--- config.mk ---
export PLATFORM = asap7
export DESIGN_NAME = ws2812_strip_driver_flat
export DESIGN_NICKNAME = d
export VERILOG_FILES = /design/src/rtl/ws2812_pkg.sv /design/src/rtl/ws2812_strip_driver_if.sv /design/src/rtl/ws2812_bit_tx.sv /design/src/rtl/ws2812_strip_driver.sv /design/src/flat_wrapper.sv
export SDC_FILE = /design/constraint.sdc
export NUM_CORES = 1
export LEC_CHECK = 0
export ABC_AREA = 1
export BUFFER_PORTS_ARGS = -buffer_cell BUFx2_ASAP7_75t_R
export CORE_ASPECT_RATIO = 2
export CORE_MARGIN = 1
export CORE_UTILIZATION = 45
export CORNER = TC
export DETAILED_ROUTE_END_ITERATION = 8
export GPL_TIMING_DRIVEN = 0
export PLACE_DENSITY = 0.66
export SLEW_MARGIN = 30
export SYNTH_ARGS = -nofsm -noshare
export SYNTH_HDL_FRONTEND = slang
export SYNTH_SLANG_ARGS = --single-unit
--- constraint.sdc ---
# times in ps, capacitances in fF
create_clock -name clk -period 700 [get_ports clk]
set_input_delay 0 -clock clk [delete_from_list [all_inputs] [get_ports clk]]
set_output_delay 0 -clock clk [all_outputs]
set_load 1 [all_outputs]
--- src/rtl/ws2812_pkg.sv ---
// Shared types and constants for the WS2812B strip driver.
package ws2812_pkg;

  // Frame sequencer states.
  typedef enum logic [1:0] {
    StIdle,
    StHigh,
    StLow,
    StLatch
  } state_e;

  // Default bit timing in cycles of a 40 MHz clock.
  localparam int unsigned DefT0hCyc = 16;
  localparam int unsigned DefT0lCyc = 34;
  localparam int unsigned DefT1hCyc = 32;
  localparam int unsigned DefT1lCyc = 18;
  localparam int unsigned DefResCyc = 3200;

  localparam int unsigned MaxLeds      = 64;
  localparam int unsigned BitsPerPixel = 24;

  // Colour word packing: G in [23:16], R in [15:8], B in [7:0]; G7 goes out first.
  typedef struct packed {
    logic [7:0] g;
    logic [7:0] r;
    logic [7:0] b;
  } grb_t;

  function automatic int unsigned max4(input int unsigned a, input int unsigned b,
                                       input int unsigned c, input int unsigned d);
    int unsigned m;
    m = a;
    if (b > m) m = b;
    if (c > m) m = c;
    if (d > m) m = d;
    return m;
  endfunction

  // Select the colour bit for one pixel: foreground when the mask bit is set.
  function automatic logic grb_bit(input logic use_fg, input grb_t fg, input grb_t bg,
                                   input logic [4:0] idx);
    logic [BitsPerPixel-1:0] f;
    logic [BitsPerPixel-1:0] b;
    f = fg;
    b = bg;
    return use_fg ? f[idx] : b[idx];
  endfunction

endpackage

--- src/rtl/ws2812_strip_driver_if.sv ---
// Controller-side handshake and pixel data bundle for the strip driver.
interface ws2812_strip_driver_if #(
  parameter int unsigned NumLeds = 12
);
  logic               start;
  logic [NumLeds-1:0] led_mask;
  logic [23:0]        fg_grb;
  logic [23:0]        bg_grb;
  logic               led_dout;
  logic               busy;
  logic               done;

  modport master (
    output start, led_mask, fg_grb, bg_grb,
    input  led_dout, busy, done
  );

  modport slave (
    input  start, led_mask, fg_grb, bg_grb,
    output led_dout, busy, done
  );
endinterface

--- src/rtl/ws2812_bit_tx.sv ---
// Single-bit WS2812 symbol generator: a valid strobe launches one high phase then
// one low phase whose lengths depend on the bit value. A new strobe in the last low
// cycle chains the next bit with no gap.
module ws2812_bit_tx
  import ws2812_pkg::*;
#(
  parameter int unsigned T0H_CYC = DefT0hCyc,
  parameter int unsigned T0L_CYC = DefT0lCyc,
  parameter int unsigned T1H_CYC = DefT1hCyc,
  parameter int unsigned T1L_CYC = DefT1lCyc
) (
  input  logic clk,
  input  logic res,
  input  logic valid_i,
  input  logic bit_i,
  output logic line_o,
  output logic high_end_o,
  output logic bit_done_o
);

  localparam int unsigned MaxCyc = max4(T0H_CYC, T0L_CYC, T1H_CYC, T1L_CYC);
  localparam int unsigned CntW   = $clog2(MaxCyc + 1);

  logic [CntW-1:0] cnt_q, cnt_d;
  logic            line_q, line_d;
  logic            bit_q, bit_d;
  logic            active_q, active_d;
  logic            last_cyc;

  // Phase counter counts down to zero; zero marks the final cycle of a phase.
  assign last_cyc   = active_q && (cnt_q == '0);
  assign high_end_o = last_cyc && line_q;
  assign bit_done_o = last_cyc && !line_q;
  assign line_o     = line_q;

  // Next-state: load high phase on strobe, switch to low phase, then go quiet.
  always_comb begin
    cnt_d    = cnt_q;
    line_d   = line_q;
    bit_d    = bit_q;
    active_d = active_q;
    if (valid_i) begin
      active_d = 1'b1;
      bit_d    = bit_i;
      line_d   = 1'b1;
      cnt_d    = bit_i ? CntW'(T1H_CYC - 1) : CntW'(T0H_CYC - 1);
    end else if (active_q) begin
      if (cnt_q == '0) begin
        if (line_q) begin
          line_d = 1'b0;
          cnt_d  = bit_q ? CntW'(T1L_CYC - 1) : CntW'(T0L_CYC - 1);
        end else begin
          active_d = 1'b0;
        end
      end else begin
        cnt_d = cnt_q - CntW'(1);
      end
    end
  end

  // Phase state registers; reset drops the line at once.
  always_ff @(posedge clk or posedge res) begin
    if (res) begin
      cnt_q    <= '0;
      line_q   <= 1'b0;
      bit_q    <= 1'b0;
      active_q <= 1'b0;
    end else begin
      cnt_q    <= cnt_d;
      line_q   <= line_d;
      bit_q    <= bit_d;
      active_q <= active_d;
    end
  end

endmodule

--- src/rtl/ws2812_strip_driver.sv ---
// WS2812B chain driver: shadows mask and colours on start, streams NUM_LEDS*24 bits
// MSB first from LED 0, then holds the line low for the latch time and pulses done.
module ws2812_strip_driver
  import ws2812_pkg::*;
#(
  parameter int unsigned NUM_LEDS = 12,
  parameter int unsigned T0H_CYC  = DefT0hCyc,
  parameter int unsigned T0L_CYC  = DefT0lCyc,
  parameter int unsigned T1H_CYC  = DefT1hCyc,
  parameter int unsigned T1L_CYC  = DefT1lCyc,
  parameter int unsigned RES_CYC  = DefResCyc
) (
  input logic                 clk,
  input logic                 res,
  ws2812_strip_driver_if.slave bus
);

  localparam int unsigned     LedW     = (NUM_LEDS > 1) ? $clog2(NUM_LEDS) : 1;
  localparam int unsigned     LatW     = $clog2(RES_CYC + 1);
  localparam logic [LedW-1:0] LastLed  = LedW'(NUM_LEDS - 1);
  localparam logic [4:0]      FirstBit = 5'(BitsPerPixel - 1);

  if (NUM_LEDS < 1 || NUM_LEDS > MaxLeds) begin : g_bad_num_leds
    $error("ws2812_strip_driver: NUM_LEDS must be in 1..%0d", MaxLeds);
  end
  if (T0H_CYC == 0 || T0L_CYC == 0 || T1H_CYC == 0 || T1L_CYC == 0 || RES_CYC == 0)
  begin : g_bad_timing
    $error("ws2812_strip_driver: every timing parameter must be at least 1");
  end

  state_e                state_q, state_d;
  logic [NUM_LEDS-1:0]   mask_q, mask_d;
  logic [23:0]           fg_q, fg_d;
  logic [23:0]           bg_q, bg_d;
  logic [LedW-1:0]       led_idx_q, led_idx_d;
  logic [4:0]            bit_idx_q, bit_idx_d;
  logic [LatW-1:0]       latch_cnt_q, latch_cnt_d;
  logic                  busy_q, busy_d;
  logic                  done_q, done_d;

  logic                  tx_valid;
  logic                  tx_bit;
  logic                  tx_line;
  logic                  tx_high_end;
  logic                  tx_bit_done;

  logic                  last_bit;
  logic [LedW-1:0]       nxt_led;
  logic [4:0]            nxt_bit;

  ws2812_bit_tx #(
    .T0H_CYC(T0H_CYC),
    .T0L_CYC(T0L_CYC),
    .T1H_CYC(T1H_CYC),
    .T1L_CYC(T1L_CYC)
  ) u_bit_tx (
    .clk       (clk),
    .res       (res),
    .valid_i   (tx_valid),
    .bit_i     (tx_bit),
    .line_o    (tx_line),
    .high_end_o(tx_high_end),
    .bit_done_o(tx_bit_done)
  );

  // Position of the bit that follows the one currently on the line.
  always_comb begin
    last_bit = (led_idx_q == LastLed) && (bit_idx_q == '0);
    nxt_led  = (bit_idx_q == '0) ? led_idx_q + LedW'(1) : led_idx_q;
    nxt_bit  = (bit_idx_q == '0) ? FirstBit : bit_idx_q - 5'd1;
  end

  // Frame sequencer: accept, chain bits back to back, latch, signal done.
  always_comb begin
    state_d     = state_q;
    mask_d      = mask_q;
    fg_d        = fg_q;
    bg_d        = bg_q;
    led_idx_d   = led_idx_q;
    bit_idx_d   = bit_idx_q;
    latch_cnt_d = latch_cnt_q;
    done_d      = 1'b0;
    tx_valid    = 1'b0;
    tx_bit      = 1'b0;
    unique case (state_q)
      StIdle: begin
        if (bus.start) begin
          mask_d    = bus.led_mask;
          fg_d      = bus.fg_grb;
          bg_d      = bus.bg_grb;
          led_idx_d = '0;
          bit_idx_d = FirstBit;
          // First bit comes from the live inputs since the shadows load this edge.
          tx_valid  = 1'b1;
          tx_bit    = grb_bit(bus.led_mask[0], bus.fg_grb, bus.bg_grb, FirstBit);
          state_d   = StHigh;
        end
      end
      StHigh: begin
        if (tx_high_end) state_d = StLow;
      end
      StLow: begin
        if (tx_bit_done) begin
          if (last_bit) begin
            latch_cnt_d = LatW'(RES_CYC - 1);
            state_d     = StLatch;
          end else begin
            led_idx_d = nxt_led;
            bit_idx_d = nxt_bit;
            tx_valid  = 1'b1;
            tx_bit    = grb_bit(mask_q[nxt_led], fg_q, bg_q, nxt_bit);
            state_d   = StHigh;
          end
        end
      end
      StLatch: begin
        if (latch_cnt_q == '0) begin
          done_d  = 1'b1;
          state_d = StIdle;
        end else begin
          latch_cnt_d = latch_cnt_q - LatW'(1);
        end
      end
      default: state_d = StIdle;
    endcase
  end

  assign busy_d = (state_d != StIdle);

  // Sequencer state, shadows and registered status outputs.
  always_ff @(posedge clk or posedge res) begin
    if (res) begin
      state_q     <= StIdle;
      mask_q      <= '0;
      fg_q        <= '0;
      bg_q        <= '0;
      led_idx_q   <= '0;
      bit_idx_q   <= '0;
      latch_cnt_q <= '0;
      busy_q      <= 1'b0;
      done_q      <= 1'b0;
    end else begin
      state_q     <= state_d;
      mask_q      <= mask_d;
      fg_q        <= fg_d;
      bg_q        <= bg_d;
      led_idx_q   <= led_idx_d;
      bit_idx_q   <= bit_idx_d;
      latch_cnt_q <= latch_cnt_d;
      busy_q      <= busy_d;
      done_q      <= done_d;
    end
  end

  assign bus.led_dout = tx_line;
  assign bus.busy     = busy_q;
  assign bus.done     = done_q;

endmodule
--- src/flat_wrapper.sv ---
// flat-port wrapper written by rule: the top's interface ports become plain ports
module ws2812_strip_driver_flat import ws2812_pkg::*;
#(
  parameter int unsigned NUM_LEDS = 12,
  parameter int unsigned T0H_CYC  = DefT0hCyc,
  parameter int unsigned T0L_CYC  = DefT0lCyc,
  parameter int unsigned T1H_CYC  = DefT1hCyc,
  parameter int unsigned T1L_CYC  = DefT1lCyc,
  parameter int unsigned RES_CYC  = DefResCyc
)
  (clk, res, bus_start, bus_led_mask, bus_fg_grb, bus_bg_grb, bus_led_dout, bus_busy, bus_done);
  ws2812_strip_driver_if bus_i ();
  input logic clk;
  input logic res;
  input wire logic [$bits(bus_i.start)-1:0] bus_start;
  input wire logic [$bits(bus_i.led_mask)-1:0] bus_led_mask;
  input wire logic [$bits(bus_i.fg_grb)-1:0] bus_fg_grb;
  input wire logic [$bits(bus_i.bg_grb)-1:0] bus_bg_grb;
  output wire logic [$bits(bus_i.led_dout)-1:0] bus_led_dout;
  output wire logic [$bits(bus_i.busy)-1:0] bus_busy;
  output wire logic [$bits(bus_i.done)-1:0] bus_done;
  assign bus_i.start = bus_start;
  assign bus_i.led_mask = bus_led_mask;
  assign bus_i.fg_grb = bus_fg_grb;
  assign bus_i.bg_grb = bus_bg_grb;
  assign bus_led_dout = bus_i.led_dout;
  assign bus_busy = bus_i.busy;
  assign bus_done = bus_i.done;
  ws2812_strip_driver #(.NUM_LEDS(NUM_LEDS), .T0H_CYC(T0H_CYC), .T0L_CYC(T0L_CYC), .T1H_CYC(T1H_CYC), .T1L_CYC(T1L_CYC), .RES_CYC(RES_CYC)) u_core (.clk(clk), .res(res), .bus(bus_i));
endmodule
==> results of run 1 <==
-- cells in the final DEF (no fill, tap or decap), types with 3 or more instances in the layout --
cell and instances:
INVx1_ASAP7_75t_R 50, AO22x1_ASAP7_75t_R 4, OR3x1_ASAP7_75t_R 6, OAI22x1_ASAP7_75t_R 13, NAND3x1_ASAP7_75t_R 4, OA21x2_ASAP7_75t_R 7, AOI21x1_ASAP7_75t_R 21, AO21x1_ASAP7_75t_R 80
AOI211x1_ASAP7_75t_R 3, OAI21x1_ASAP7_75t_R 17, XOR2x2_ASAP7_75t_R 12, AOI22x1_ASAP7_75t_R 11, NAND2x2_ASAP7_75t_R 5, NOR2x1_ASAP7_75t_R 84, OA22x2_ASAP7_75t_R 6, AND2x2_ASAP7_75t_R 5
TIEHIx1_ASAP7_75t_R 94, BUFx2_ASAP7_75t_R 298, INVx4_ASAP7_75t_R 3, DFFASRHQNx1_ASAP7_75t_R 94, AND3x1_ASAP7_75t_R 15, OA211x2_ASAP7_75t_R 3, BUFx4_ASAP7_75t_R 9, AO32x1_ASAP7_75t_R 4
NAND2x1_ASAP7_75t_R 19
-- logic make-up (layout without fill, tap and decap cells) --
logic type | count (synthesis) | in the layout | synth area share [%]
other | 1 | 94 | 0.0584
and+or+nand+nor | 147 | 147 | 18.6
DFF | 94 | 94 | 47.6
buffers and inverters | 75 | 372 | 5.57
xor gates and xnor gates | 14 | 14 | 3.00
AOI/OAI and AO/OA | 172 | 172 | 25.2
-- stage by stage --
stage / hold WS [ps] / util, % / instances / worst slack (ps)
after floorplan: 7.90 / - / 596 / 349
after global placement: 24.6 / 53.4 / 795 / 315
after detailed placement: 12.3 / 53.8 / 797 / 313
after CTS: -48.4 / 62.0 / 975 / 311
after global routing: 0.180 / 64.4 / 1027 / 292
final: 1.94 / 64.4 / 1027 / 308
-- registers in the layout (all words and copies together) (netlist names), 2 cells and up --
signal                 count
u_core.bit_idx_q           5
u_core.u_bit_tx.cnt_q      6
u_core.latch_cnt_q        12
u_core.led_idx_q           4
u_core.state_q             2
u_core.mask_q             12
u_core.fg_q               24
u_core.bg_q               24
-- critical path: stages, from the launching register on --
cell and delay [ps]:
DFFASRHQNx1_ASAP7_75t_R 80, NAND2x1_ASAP7_75t_R 35, INVx1_ASAP7_75t_R 21, NAND2x2_ASAP7_75t_R 16, OAI21x1_ASAP7_75t_R 36, NAND2x2_ASAP7_75t_R 41
NOR2x1_ASAP7_75t_R 18, OAI21x1_ASAP7_75t_R 16, AOI21x1_ASAP7_75t_R 14, NAND2x1_ASAP7_75t_R 22, OAI21x1_ASAP7_75t_R 17, AOI21x1_ASAP7_75t_R 15
AOI21x1_ASAP7_75t_R 19, AOI21x1_ASAP7_75t_R 16
-- final timing paths --
path                                        from                        to  slack, ps  depth (start not counted)
min in group asynchronous                    res           u_core.bg_q[20]          2                          6
max in group asynchronous                    res           u_core.fg_q[14]        622                          7
hold reg to reg            u_core.latch_cnt_q[8]     u_core.latch_cnt_q[8]         60                          1
setup reg to reg             u_core.bit_idx_q[2]  u_core.u_bit_tx.cnt_q[4]        308                         13
setup / recovery             u_core.bit_idx_q[2]  u_core.u_bit_tx.cnt_q[4]        308                         13
hold / removal                     bus_fg_grb[3]            u_core.fg_q[3]          2                          5
-- where the power goes --
part | internal (mW) | leakage [nW] | switching, mW
clock network | 0.0360 | 1.88 | 0.0526
registers | 0.226 | 15.8 | 0.0519
logic | 0.182 | 58.3 | 0.144
-- timing repair --
| action | in CTS | in global routing |
|---|---|---|
| hold buffers | 163 | 52 |
| endpoints found under the hold margin | 115 | 40 |
| setup buffers | 0 | 0 |
-- area by class of cell --
| cell class | count | area, sq um |
|---|---|---|
| Fill cell | 849 | 58.5 |
| Sequential cell | 94 | 35.6 |
| Multi-Input combinational cell | 333 | 35.0 |
| Timing Repair Buffer | 282 | 21.2 |
| Tie cell | 94 | 4.11 |
| Tap cell | 134 | 3.91 |
| Inverter | 54 | 2.48 |
| Buffer | 21 | 1.74 |
| Clock buffer | 12 | 1.34 |
| Clock inverter | 3 | 0.233 |
-- per-layer routing --
layer	vias up	wire length (um)	global-route usage, %
M7	-	0	0
M6	0	0	0
M5	0	58	3.10
M4	58	70	1.58
M3	234	1050	23.1
M2	3369	501	16.0
M1	2367	-	-
==> implementation parameters, run 1 <==
Parameter                              Value

Status
  Outcome ... complete, no violations

Worst setup path
  Arrival time of the worst setup path ... 439 ps
  CP max FO ... 9
  Endpoint required time on the critical path ... 748 ps
  Startpoint class of the critical path ... register
  Critical path class ... register to register
  Element type at the critical path end ... register

Routing
  Routed via count divided by cell count ... 5.87
  Overall routed net length ... 1680 um
  Number of iterations in the first detailed-routing pass ... 4
  Avg WL per Cell ... 1.64 um
  Final routed DRC violation total ... 0
  Number of nets with antenna violations after detailed routing ... 0
  Iter 0 DRT Violations ... 104
  Detailed-route via count ... 6028

GRT
  Wire length of the first global-routing pass ... 2690 um
  Gr usage total ... 9.21%
  Number of global-route vias before repair ... 6002
  Maximum number of pins on one net before global-route repair ... 42
  Final global-route overflow total ... 0

Power
  Total power of the final layout ... 0.693 mW
  Power per cell area ... 6560 nW/um^2
  Worst IR Drop VDD ... 1.95 mV
  LEAKAGE ... 76.0 nW

Die
  Placeable core region ... 164 sq um
  Initial core utilization ... 45.6%
  Horiz. Die Dim ... 11.1 um
  Top-Level Pins ... 66
  Die Height ... 20.2 um
  Number of standard-cell rows in the floorplan ... 67
  Die footprint ... 225 sq um

Synth
  Most common flop cell mapped by yosys ... DFFASRHQNx1_ASAP7_75t_R
  Sequential fraction of the synthesis area ... 47.6%
  Netlist cell types ... 39
  Syn Std Cell Area ... 74.9 sq um
  Count leader, synth ... DFFASRHQNx1_ASAP7_75t_R
  Dominant cell type by area after synthesis ... DFFASRHQNx1_ASAP7_75t_R
  Ranking of synthesized cells by instance count ... DFFASRHQNx1_ASAP7_75t_R (94), NOR2x1_ASAP7_75t_R (84), AO21x1_ASAP7_75t_R (80)
  Fraction of post-synthesis cell area in the top cell type by area ... 47.6%
  Leading post-synthesis cells by cell area ... DFFASRHQNx1_ASAP7_75t_R (48%), NOR2x1_ASAP7_75t_R (9.8%), AO21x1_ASAP7_75t_R (9.3%), AOI21x1_ASAP7_75t_R (3.3%), INVx1_ASAP7_75t_R (3.0%)
  Average cell area after synthesis ... 0.149 sq um
  Flip-flop and latch count after synthesis ... 94
  Count of yosys warnings during synthesis ... 1
  Synthesized instance count ... 503
  Async S/R FF share, synth ... 100%

Timing
  Slew at the pin closest to its max-slew limit ... 107 ps
  Max Transition Viols Final ... 0
  Worst Skew ... 5.53 ps
  RSZ-0062 raised after global routing ... false
  Fin crit period ... 392 ps
  Portion of the clock cycle consumed by the worst path in the final layout ... 55.9%
  Worst slew slack as a fraction of its limit ... 66.7%
  Total of endpoints with negative setup slack in the final report ... 0
  Total negative slack ... 0 ps
  Maximum achievable frequency ... 2550 MHz
  Hold Fails Final Rpt ... 0

Clocking
  CTS tree ... done
  Number of gates resized after CTS ... 0
  TritonCTS Buffers ... 9
  Root Driver ... BUFx4_ASAP7_75t_R
  Number of H-tree branching levels ... 3
  Clock-pin slew of the registers on the worst-case setup and hold paths ... 29 ps
  Bufs on Longest Clock Path ... 2
  Sink count of the clock tree ... 94
  Insertion delay to the later sink of the worst-skew pair ... 67 ps

Layout
  Number of nets at the end of the flow ... 952
  Post-route cell area ... 106 sq um
  Post-synthesis to final-layout area growth ... 41.1%
  Total inserted antenna cells ... 0
  Fraction of layout cells with a size suffix above 1 ... 41.3%

Placement
  Post-DP Area ... 88.4 sq um
  Port-buffer cells ... 65
  Detailed placer's ending HPWL ... 1180 um
  Routability cong. ... 0.547

Job
  Maxcap violations ... 0

Hold path
  Worst hold path class ... input port to register
No activity file was read; power rests on OpenSTA's default activity.
==> run 2, diff against run 1 <==
--- a/config.mk
+++ b/config.mk
@@ -5,7 +5,7 @@
 export SDC_FILE = /design/constraint.sdc
 export NUM_CORES = 1
 export LEC_CHECK = 0
-export ABC_AREA = 1
+export ABC_AREA = 0
 export BUFFER_PORTS_ARGS = -buffer_cell BUFx2_ASAP7_75t_R
 export CORE_ASPECT_RATIO = 2
 export CORE_MARGIN = 1
@@ -13,7 +13,7 @@
 export CORNER = TC
 export DETAILED_ROUTE_END_ITERATION = 8
 export GPL_TIMING_DRIVEN = 0
-export PLACE_DENSITY = 0.66
+export PLACE_DENSITY = 0.68
 export SLEW_MARGIN = 30
 export SYNTH_ARGS = -nofsm -noshare
 export SYNTH_HDL_FRONTEND = slang
==> constraint.sdc (replaced) <==
# times in ps, capacitances in fF
create_clock -name clk -period 340 [get_ports clk]
set_input_delay 0 -clock clk [delete_from_list [all_inputs] [get_ports clk]]
set_output_delay 0 -clock clk [all_outputs]
set_load 1 [all_outputs]
==> implementation parameters, run 2 <==
Parameter                              Value

Power
  Net switching fraction of the power ... 32.2%
  Power per cell area ... 12400 nW/um^2
  LEAKAGE ... 86.9 nW
  Combinational share of power ... 43.2%
  Switching power of the nets ... 0.437 mW
  Worst IR Drop VDD ... 4.27 mV
  Internal power consumption ... 0.920 mW
  Proportion of power drawn by the clock network ... 14.5%
  Sequential share of power ... 42.3%
  Total power of the final layout ... 1.36 mW

Die
  Die Height ... 20.4 um
  Initial core utilization ... 45.4%
  Top-Level Pins ... 66
  Horiz. Die Dim ... 11.2 um
  Die footprint ... 230 sq um
  Placeable core region ... 169 sq um
  Number of standard-cell rows in the floorplan ... 68

Layout
  Total area of multi-input combinational cells ... 36.8 sq um
  Final cell utilization of the core ... 65.0%
  Finished Layout Cells ... 1064
  Fraction of layout cells with a size suffix above 1 ... 52.8%
  Regs by FF count ... u_core.bg_q x24, u_core.fg_q x24
  FF/Latch Area ... 35.6 sq um
  Post-synthesis to final-layout area growth ... 43.0%
  Highest-count cells in the layout ignoring fill and taps ... BUFx2_ASAP7_75t_R (305), DFFASRHQNx1_ASAP7_75t_R (94), TIEHIx1_ASAP7_75t_R (94)
  Fill cell instance count of the final layout ... 900
  Most common cell after layout, fill and taps aside ... BUFx2_ASAP7_75t_R
  Total inserted antenna cells ... 0
  Number of nets at the end of the flow ... 986

Placement
  Routability cong. ... 0.541
  Placed insts ... 811
  Detailed placer's ending HPWL ... 1150 um
  Port-buffer cells ... 65
  Post-place setup slack ... -1.59 ps

Synth
  Synthesized instance count ... 515
  Flip-flop and latch count after synthesis ... 94
  Count leader, synth ... DFFASRHQNx1_ASAP7_75t_R
  Fraction of post-synthesis cell area in the top cell type by area ... 46.5%
  Sequential fraction of the synthesis area ... 46.5%
  Ranking of synthesized cells by instance count ... DFFASRHQNx1_ASAP7_75t_R (94), NAND2x1_ASAP7_75t_R (71), OA21x2_ASAP7_75t_R (69)
  Leading post-synthesis cells by cell area ... DFFASRHQNx1_ASAP7_75t_R (47%), OA21x2_ASAP7_75t_R (9.2%), NAND2x1_ASAP7_75t_R (8.1%), AO21x1_ASAP7_75t_R (4.9%), AND2x2_ASAP7_75t_R (2.6%)
  Netlist cell types ... 43
  Syn Std Cell Area ... 76.6 sq um
  Most common flop cell mapped by yosys ... DFFASRHQNx1_ASAP7_75t_R
  Dominant cell type by area after synthesis ... DFFASRHQNx1_ASAP7_75t_R
  Count of yosys warnings during synthesis ... 1
  Async S/R FF share, synth ... 100%
  Average cell area after synthesis ... 0.149 sq um

Worst setup path
  Startpoint class of the critical path ... register
  Beginning of the critical path ... u_core.bit_idx_q[3]
  Longest individual stage delay on the worst path ... 79 ps
  Ordered cell list for the critical path ... AND5x2 -> BUFx3 -> OR4x1 -> AO21x1 -> AO32x1 -> NAND3x1 -> OA31x2 -> AO221x2
  Element type at the critical path end ... register
  Dominant delay contributor by cell family on the critical path ... compound AO/OA/AOI/OAI gates
  CP max FO ... 5
  Critical path class ... register to register
  Worst path slowest cell ... DFFASRHQNx1_ASAP7_75t_R
  Arrival time of the worst setup path ... 391 ps
  Count of buffer and inverter cells on the critical path ... 1
  Launching point of the worst reg2reg path ... u_core.bit_idx_q[3]
  Endpoint required time on the critical path ... 391 ps

Timing
  Total negative slack ... -0.0901 ps
  RSZ-0062 raised after global routing ... true
  Portion of the clock cycle consumed by the worst path in the final layout ... 100%
  Worst Skew ... 6.53 ps
  Hold Fails Final Rpt ... 0
  Slew at the pin closest to its max-slew limit ... 113 ps
  Worst slew slack as a fraction of its limit ... 64.6%
  Final worst-path setup slack ... -0.0901 ps
  Total of endpoints with negative setup slack in the final report ... 1
  Max Transition Viols Final ... 0
  Fin crit period ... 340 ps
  Maximum achievable frequency ... 2940 MHz

Routing
  Detailed-route via count ... 6453
  Routed via count divided by cell count ... 6.06
  Iter 0 DRT Violations ... 123
  Number of iterations in the first detailed-routing pass ... 3
  Final routed DRC violation total ... 0
  Overall routed net length ... 1790 um
  Avg WL per Cell ... 1.68 um
  Number of nets with antenna violations after detailed routing ... 0

Job
  Maxcap violations ... 0

Clocking
  Root Driver ... BUFx4_ASAP7_75t_R
  Bufs on Longest Clock Path ... 2
  Clock-pin slew of the registers on the worst-case setup and hold paths ... 31 ps
  Sink count of the clock tree ... 94
  Number of H-tree branching levels ... 3
  CTS tree ... done
  Insertion delay to the later sink of the worst-skew pair ... 68 ps
  TritonCTS Buffers ... 9

GRT
  Wire length of the first global-routing pass ... 2750 um
  Gr usage total ... 9.29%
  Number of global-route vias before repair ... 6037
  Maximum number of pins on one net before global-route repair ... 39
  Final global-route overflow total ... 0

Status
  Failing checks ... negative setup slack
  Outcome ... complete, but fails checks

Hold path
  Worst hold path class ... input port to async pin
run 2: cell types whose count changed in the layout (fill, tap and decap cells not counted), moves of 9 or more:
cell / change
AND2x2_ASAP7_75t_R: +18
AO21x1_ASAP7_75t_R: -37
BUFx3_ASAP7_75t_R: +17
INVx1_ASAP7_75t_R: -15
NAND2x1_ASAP7_75t_R: +52
NOR2x1_ASAP7_75t_R: -77
OA21x2_ASAP7_75t_R: +62
OAI21x1_ASAP7_75t_R: -9
OAI22x1_ASAP7_75t_R: -12
OR2x2_ASAP7_75t_R: +13
OR3x1_ASAP7_75t_R: +11
XOR2x2_ASAP7_75t_R: -10
run 2: logic make-up after synthesis:
| logic type | count (synthesis) | share of synthesized area (%) |
|---|---|---|
| other | 1 | 0.0571 |
| flip-flops | 94 | 46.5 |
| XOR/XNOR | 7 | 1.48 |
| AND/OR/NAND/NOR | 173 | 21.1 |
| buffers and inverters | 66 | 5.48 |
| AO/OA/AOI/OAI | 174 | 25.4 |
run 2: final timing paths:
| path | slack (ps) | endpoint | depth (start not counted) |
|---|---|---|---|
| max in group asynchronous | 276 | u_core.bg_q[7] | 6 |
| min in group clk | 2 | u_core.fg_q[20] | 5 |
| max | -0.09 | u_core.u_bit_tx.bit_q | 8 |
| min | 2 | u_core.latch_cnt_q[6] | 6 |
| max reg2reg | -0.09 | u_core.u_bit_tx.bit_q | 8 |
| min reg2reg | 63 | u_core.latch_cnt_q[3] | 1 |
run 2: routing by layer:
metal,vias up,track usage (%),wire (um)
M3,330,20.7,999
M7,-,0,0
M6,0,0,0
M4,34,2.17,132
M1,2524,-,-
M5,0,2.65,41
M2,3565,19.4,614
run 2: stage by stage:
stage	hold WS (ps)	area [sq um]
2_1_floorplan	10.7	80.7
3_3_place_gp	27.1	89.4
3_5_place_dp	16.1	90.0
4_1_cts	-35.0	104
5_1_grt	-0.737	109
6_report	2.12	109
run 2: what timing repair did:
| item | in CTS | in global routing |
|---|---|---|
| hold endpoints to repair | 156 | 41 |
| setup endpoints to repair | 8 | 13 |
| setup buffers | 3 | 12 |
| resized for setup | 2 | 3 |
| hold buffers | 169 | 51 |
| cloned | 0 | 2 |
| pin swaps | 1 | 6 |
run 2: final cells by class:
type,count,area share [%]
Multi-Input combinational cell,354,33.6
Sequential cell,94,32.5
Timing Repair Buffer,304,20.9
Tie cell,94,3.75
Tap cell,136,3.62
Buffer,28,2.36
Inverter,38,1.58
Clock buffer,12,1.32
Clock inverter,4,0.320
run 2: power groups by stage:
stage / clock network (mW) / registers, mW / logic (mW)
detailed placement: 0 / 0.586 / 0.431
floorplan: 0 / 0.571 / 0.379
global route: 0.208 / 0.580 / 0.611
CTS: 0.198 / 0.574 / 0.560
finish: 0.197 / 0.573 / 0.587
global placement: 0 / 0.587 / 0.425
run 2: worst reg2reg max path, stage delays in order, from the launching register on:
cell and delay [ps]:
DFFASRHQNx1_ASAP7_75t_R 79, AND5x2_ASAP7_75t_R 47, BUFx3_ASAP7_75t_R 25, OR4x1_ASAP7_75t_R 38, AO21x1_ASAP7_75t_R 24, AO32x1_ASAP7_75t_R 36, NAND3x1_ASAP7_75t_R 16, OA31x2_ASAP7_75t_R 30
AO221x2_ASAP7_75t_R 28
==> run 3, diff against run 2 <==
--- a/config.mk
+++ b/config.mk
@@ -7,7 +7,7 @@
 export LEC_CHECK = 0
 export ABC_AREA = 0
 export BUFFER_PORTS_ARGS = -buffer_cell BUFx2_ASAP7_75t_R
-export CORE_ASPECT_RATIO = 2
+export CORE_ASPECT_RATIO = 0.9
 export CORE_MARGIN = 1
 export CORE_UTILIZATION = 45
 export CORNER = TC
==> implementation parameters, run 3 (synthesis gave the netlist of run 2 again) <==
Parameter                              Value

Die
  Die footprint ... 226 sq um
  Top-Level Pins ... 66
  Initial core utilization ... 46.0%
  Number of standard-cell rows in the floorplan ... 45
  Placeable core region ... 167 sq um
  Die Height ... 14.4 um
  Horiz. Die Dim ... 15.8 um

Status
  Outcome ... complete, no violations

Power
  Power per cell area ... 12700 nW/um^2
  LEAKAGE ... 86.1 nW
  Worst IR Drop VDD ... 4.07 mV

GRT
  Final global-route overflow total ... 0
  Number of global-route vias before repair ... 6123
  Maximum number of pins on one net before global-route repair ... 43
  Gr usage total ... 9.56%
  Wire length of the first global-routing pass ... 2830 um

Clocking
  CTS tree ... done
  Number of H-tree branching levels ... 3
  Clock-pin slew of the registers on the worst-case setup and hold paths ... 27 ps
  TritonCTS Buffers ... 9
  Insertion delay to the later sink of the worst-skew pair ... 65 ps
  Sink count of the clock tree ... 94
  Root Driver ... BUFx4_ASAP7_75t_R
  Bufs on Longest Clock Path ... 2

Worst setup path
  Dominant delay contributor by cell family on the critical path ... compound AO/OA/AOI/OAI gates
  CP max FO ... 8
  Launching point of the worst reg2reg path ... u_core.bit_idx_q[0]
  Arrival time of the worst setup path ... 386 ps
  Ordered cell list for the critical path ... BUFx6f -> AND5x2 -> BUFx3 -> OR2x2 -> AO221x1 -> AO21x1 -> AO221x1 -> AO211x2 -> AO221x2
  Longest individual stage delay on the worst path ... 62 ps
  Critical path class ... register to register
  Most frequent CP cell ... AO221x1_ASAP7_75t_R
  Worst Reg2Reg Path Length in Cells ... 9
  Count of buffer and inverter cells on the critical path ... 2
  Element type at the critical path end ... register
  Setup slack, reg-to-reg ... 2 ps
  Endpoint required time on the critical path ... 389 ps
  Worst path slowest cell ... DFFASRHQNx1_ASAP7_75t_R
  Worst flop-to-flop path endpoint ... u_core.u_bit_tx.bit_q
  Startpoint class of the critical path ... register

Placement
  Post-place setup slack ... -2.19 ps
  Routability cong. ... 0.574
  Port-buffer cells ... 65
  Detailed placer's ending HPWL ... 1160 um
  Placed insts ... 765
  Post-DP Area ... 88.8 sq um

Timing
  Fin crit period ... 338 ps
  Hold Fails Final Rpt ... 0
  Final worst-path setup slack ... 2.48 ps
  Maximum achievable frequency ... 2960 MHz
  Worst Skew ... 4.49 ps
  Total of endpoints with negative setup slack in the final report ... 0
  Slew at the pin closest to its max-slew limit ... 71.7 ps
  Max Transition Viols Final ... 0
  Worst slew slack as a fraction of its limit ... 77.6%
  Total negative slack ... 0 ps
  RSZ-0062 raised after global routing ... true
  Portion of the clock cycle consumed by the worst path in the final layout ... 99.3%

Layout
  Post-route cell area ... 107 sq um
  Total inserted antenna cells ... 0
  Fraction of layout cells with a size suffix above 1 ... 51.9%
  Number of nets at the end of the flow ... 972
  Post-synthesis to final-layout area growth ... 40.0%
  Highest-count cells in the layout ignoring fill and taps ... BUFx2_ASAP7_75t_R (292), DFFASRHQNx1_ASAP7_75t_R (94), TIEHIx1_ASAP7_75t_R (94)
  Regs by FF count ... u_core.bg_q x24, u_core.fg_q x24
  Most common cell after layout, fill and taps aside ... BUFx2_ASAP7_75t_R
  Final cell utilization of the core ... 64.4%
  Finished Layout Cells ... 1004

Routing
  Number of nets with antenna violations after detailed routing ... 0
  Final routed DRC violation total ... 0
  Overall routed net length ... 1800 um
  Number of iterations in the first detailed-routing pass ... 5
  Avg WL per Cell ... 1.80 um
  Iter 0 DRT Violations ... 145
  Detailed-route via count ... 6571
  Routed via count divided by cell count ... 6.54

Job
  Maxcap violations ... 0

Hold path
  Worst hold path class ... input port to async pin
run 3: layer usage:
| metal | vias up | GRT usage (%) | routed length (um) |
|---|---|---|---|
| M1 | 2496 | - | - |
| M2 | 3638 | 22.6 | 699 |
| M3 | 377 | 18.9 | 893 |
| M4 | 60 | 2.24 | 148 |
| M5 | 0 | 3.12 | 61 |
| M6 | 0 | 0 | 0 |
| M7 | - | 0 | 0 |
run 3: report_power, final:
group          leakage, nW  total [mW]  internal [mW]  switching [mW]
sequential            16.8       0.575          0.482          0.0930
combinational         67.0       0.583          0.353           0.230
clock                 2.32       0.203         0.0947           0.108
run 3: timing repair:
action / 4_1_cts / 5_1_grt
hold buffers: 160 / 47
pin swaps: 2 / 2
endpoints found under the hold margin: 155 / 32
endpoints found under the setup margin: 6 / 9
setup buffers: 7 / 8
gates resized for setup: 3 / 1
cloned: 0 / 1
run 3: worst max path at each step:
stage | from | cells after the start | endpoint
floorplan | u_core.bit_idx_q[2] | 8 | u_core.u_bit_tx.bit_q
global placement | u_core.bit_idx_q[1] | 8 | u_core.u_bit_tx.bit_q
detailed placement | u_core.latch_cnt_q[0] | 8 | u_core.latch_cnt_q[9]
CTS | u_core.bit_idx_q[3] | 8 | u_core.u_bit_tx.bit_q
global route | u_core.bit_idx_q[1] | 8 | u_core.u_bit_tx.bit_q
finish | u_core.bit_idx_q[0] | 9 | u_core.u_bit_tx.bit_q
run 3: worst register-to-register path, delay by kind of cell, from the launching register on:
family / cells / stage delay, ps
simple gates: 2 / 65
flops: 1 / 62
buf+inv: 2 / 51
compound gates: 5 / 144
run 3: cell type report:
class / count / area (sq um)
repair buffers: 290 / 22.0
plain buffers: 28 / 2.58
inverters: 38 / 1.72
clock inverters: 2 / 0.146
well taps: 90 / 2.62
multi-input cells: 354 / 36.7
tie cells: 94 / 4.11
fillers: 852 / 59.4
clock buffers: 14 / 1.72
flip-flops and latches: 94 / 35.6
run 3: stage by stage:
step | hold slack [ps] | power (mW)
after floorplan | 10.7 | 0.950
after global placement | 27.1 | 1.01
after detailed placement | 12.5 | 1.02
after CTS | -46.5 | 1.34
after global routing | -0.0504 | 1.41
final | 4.44 | 1.36
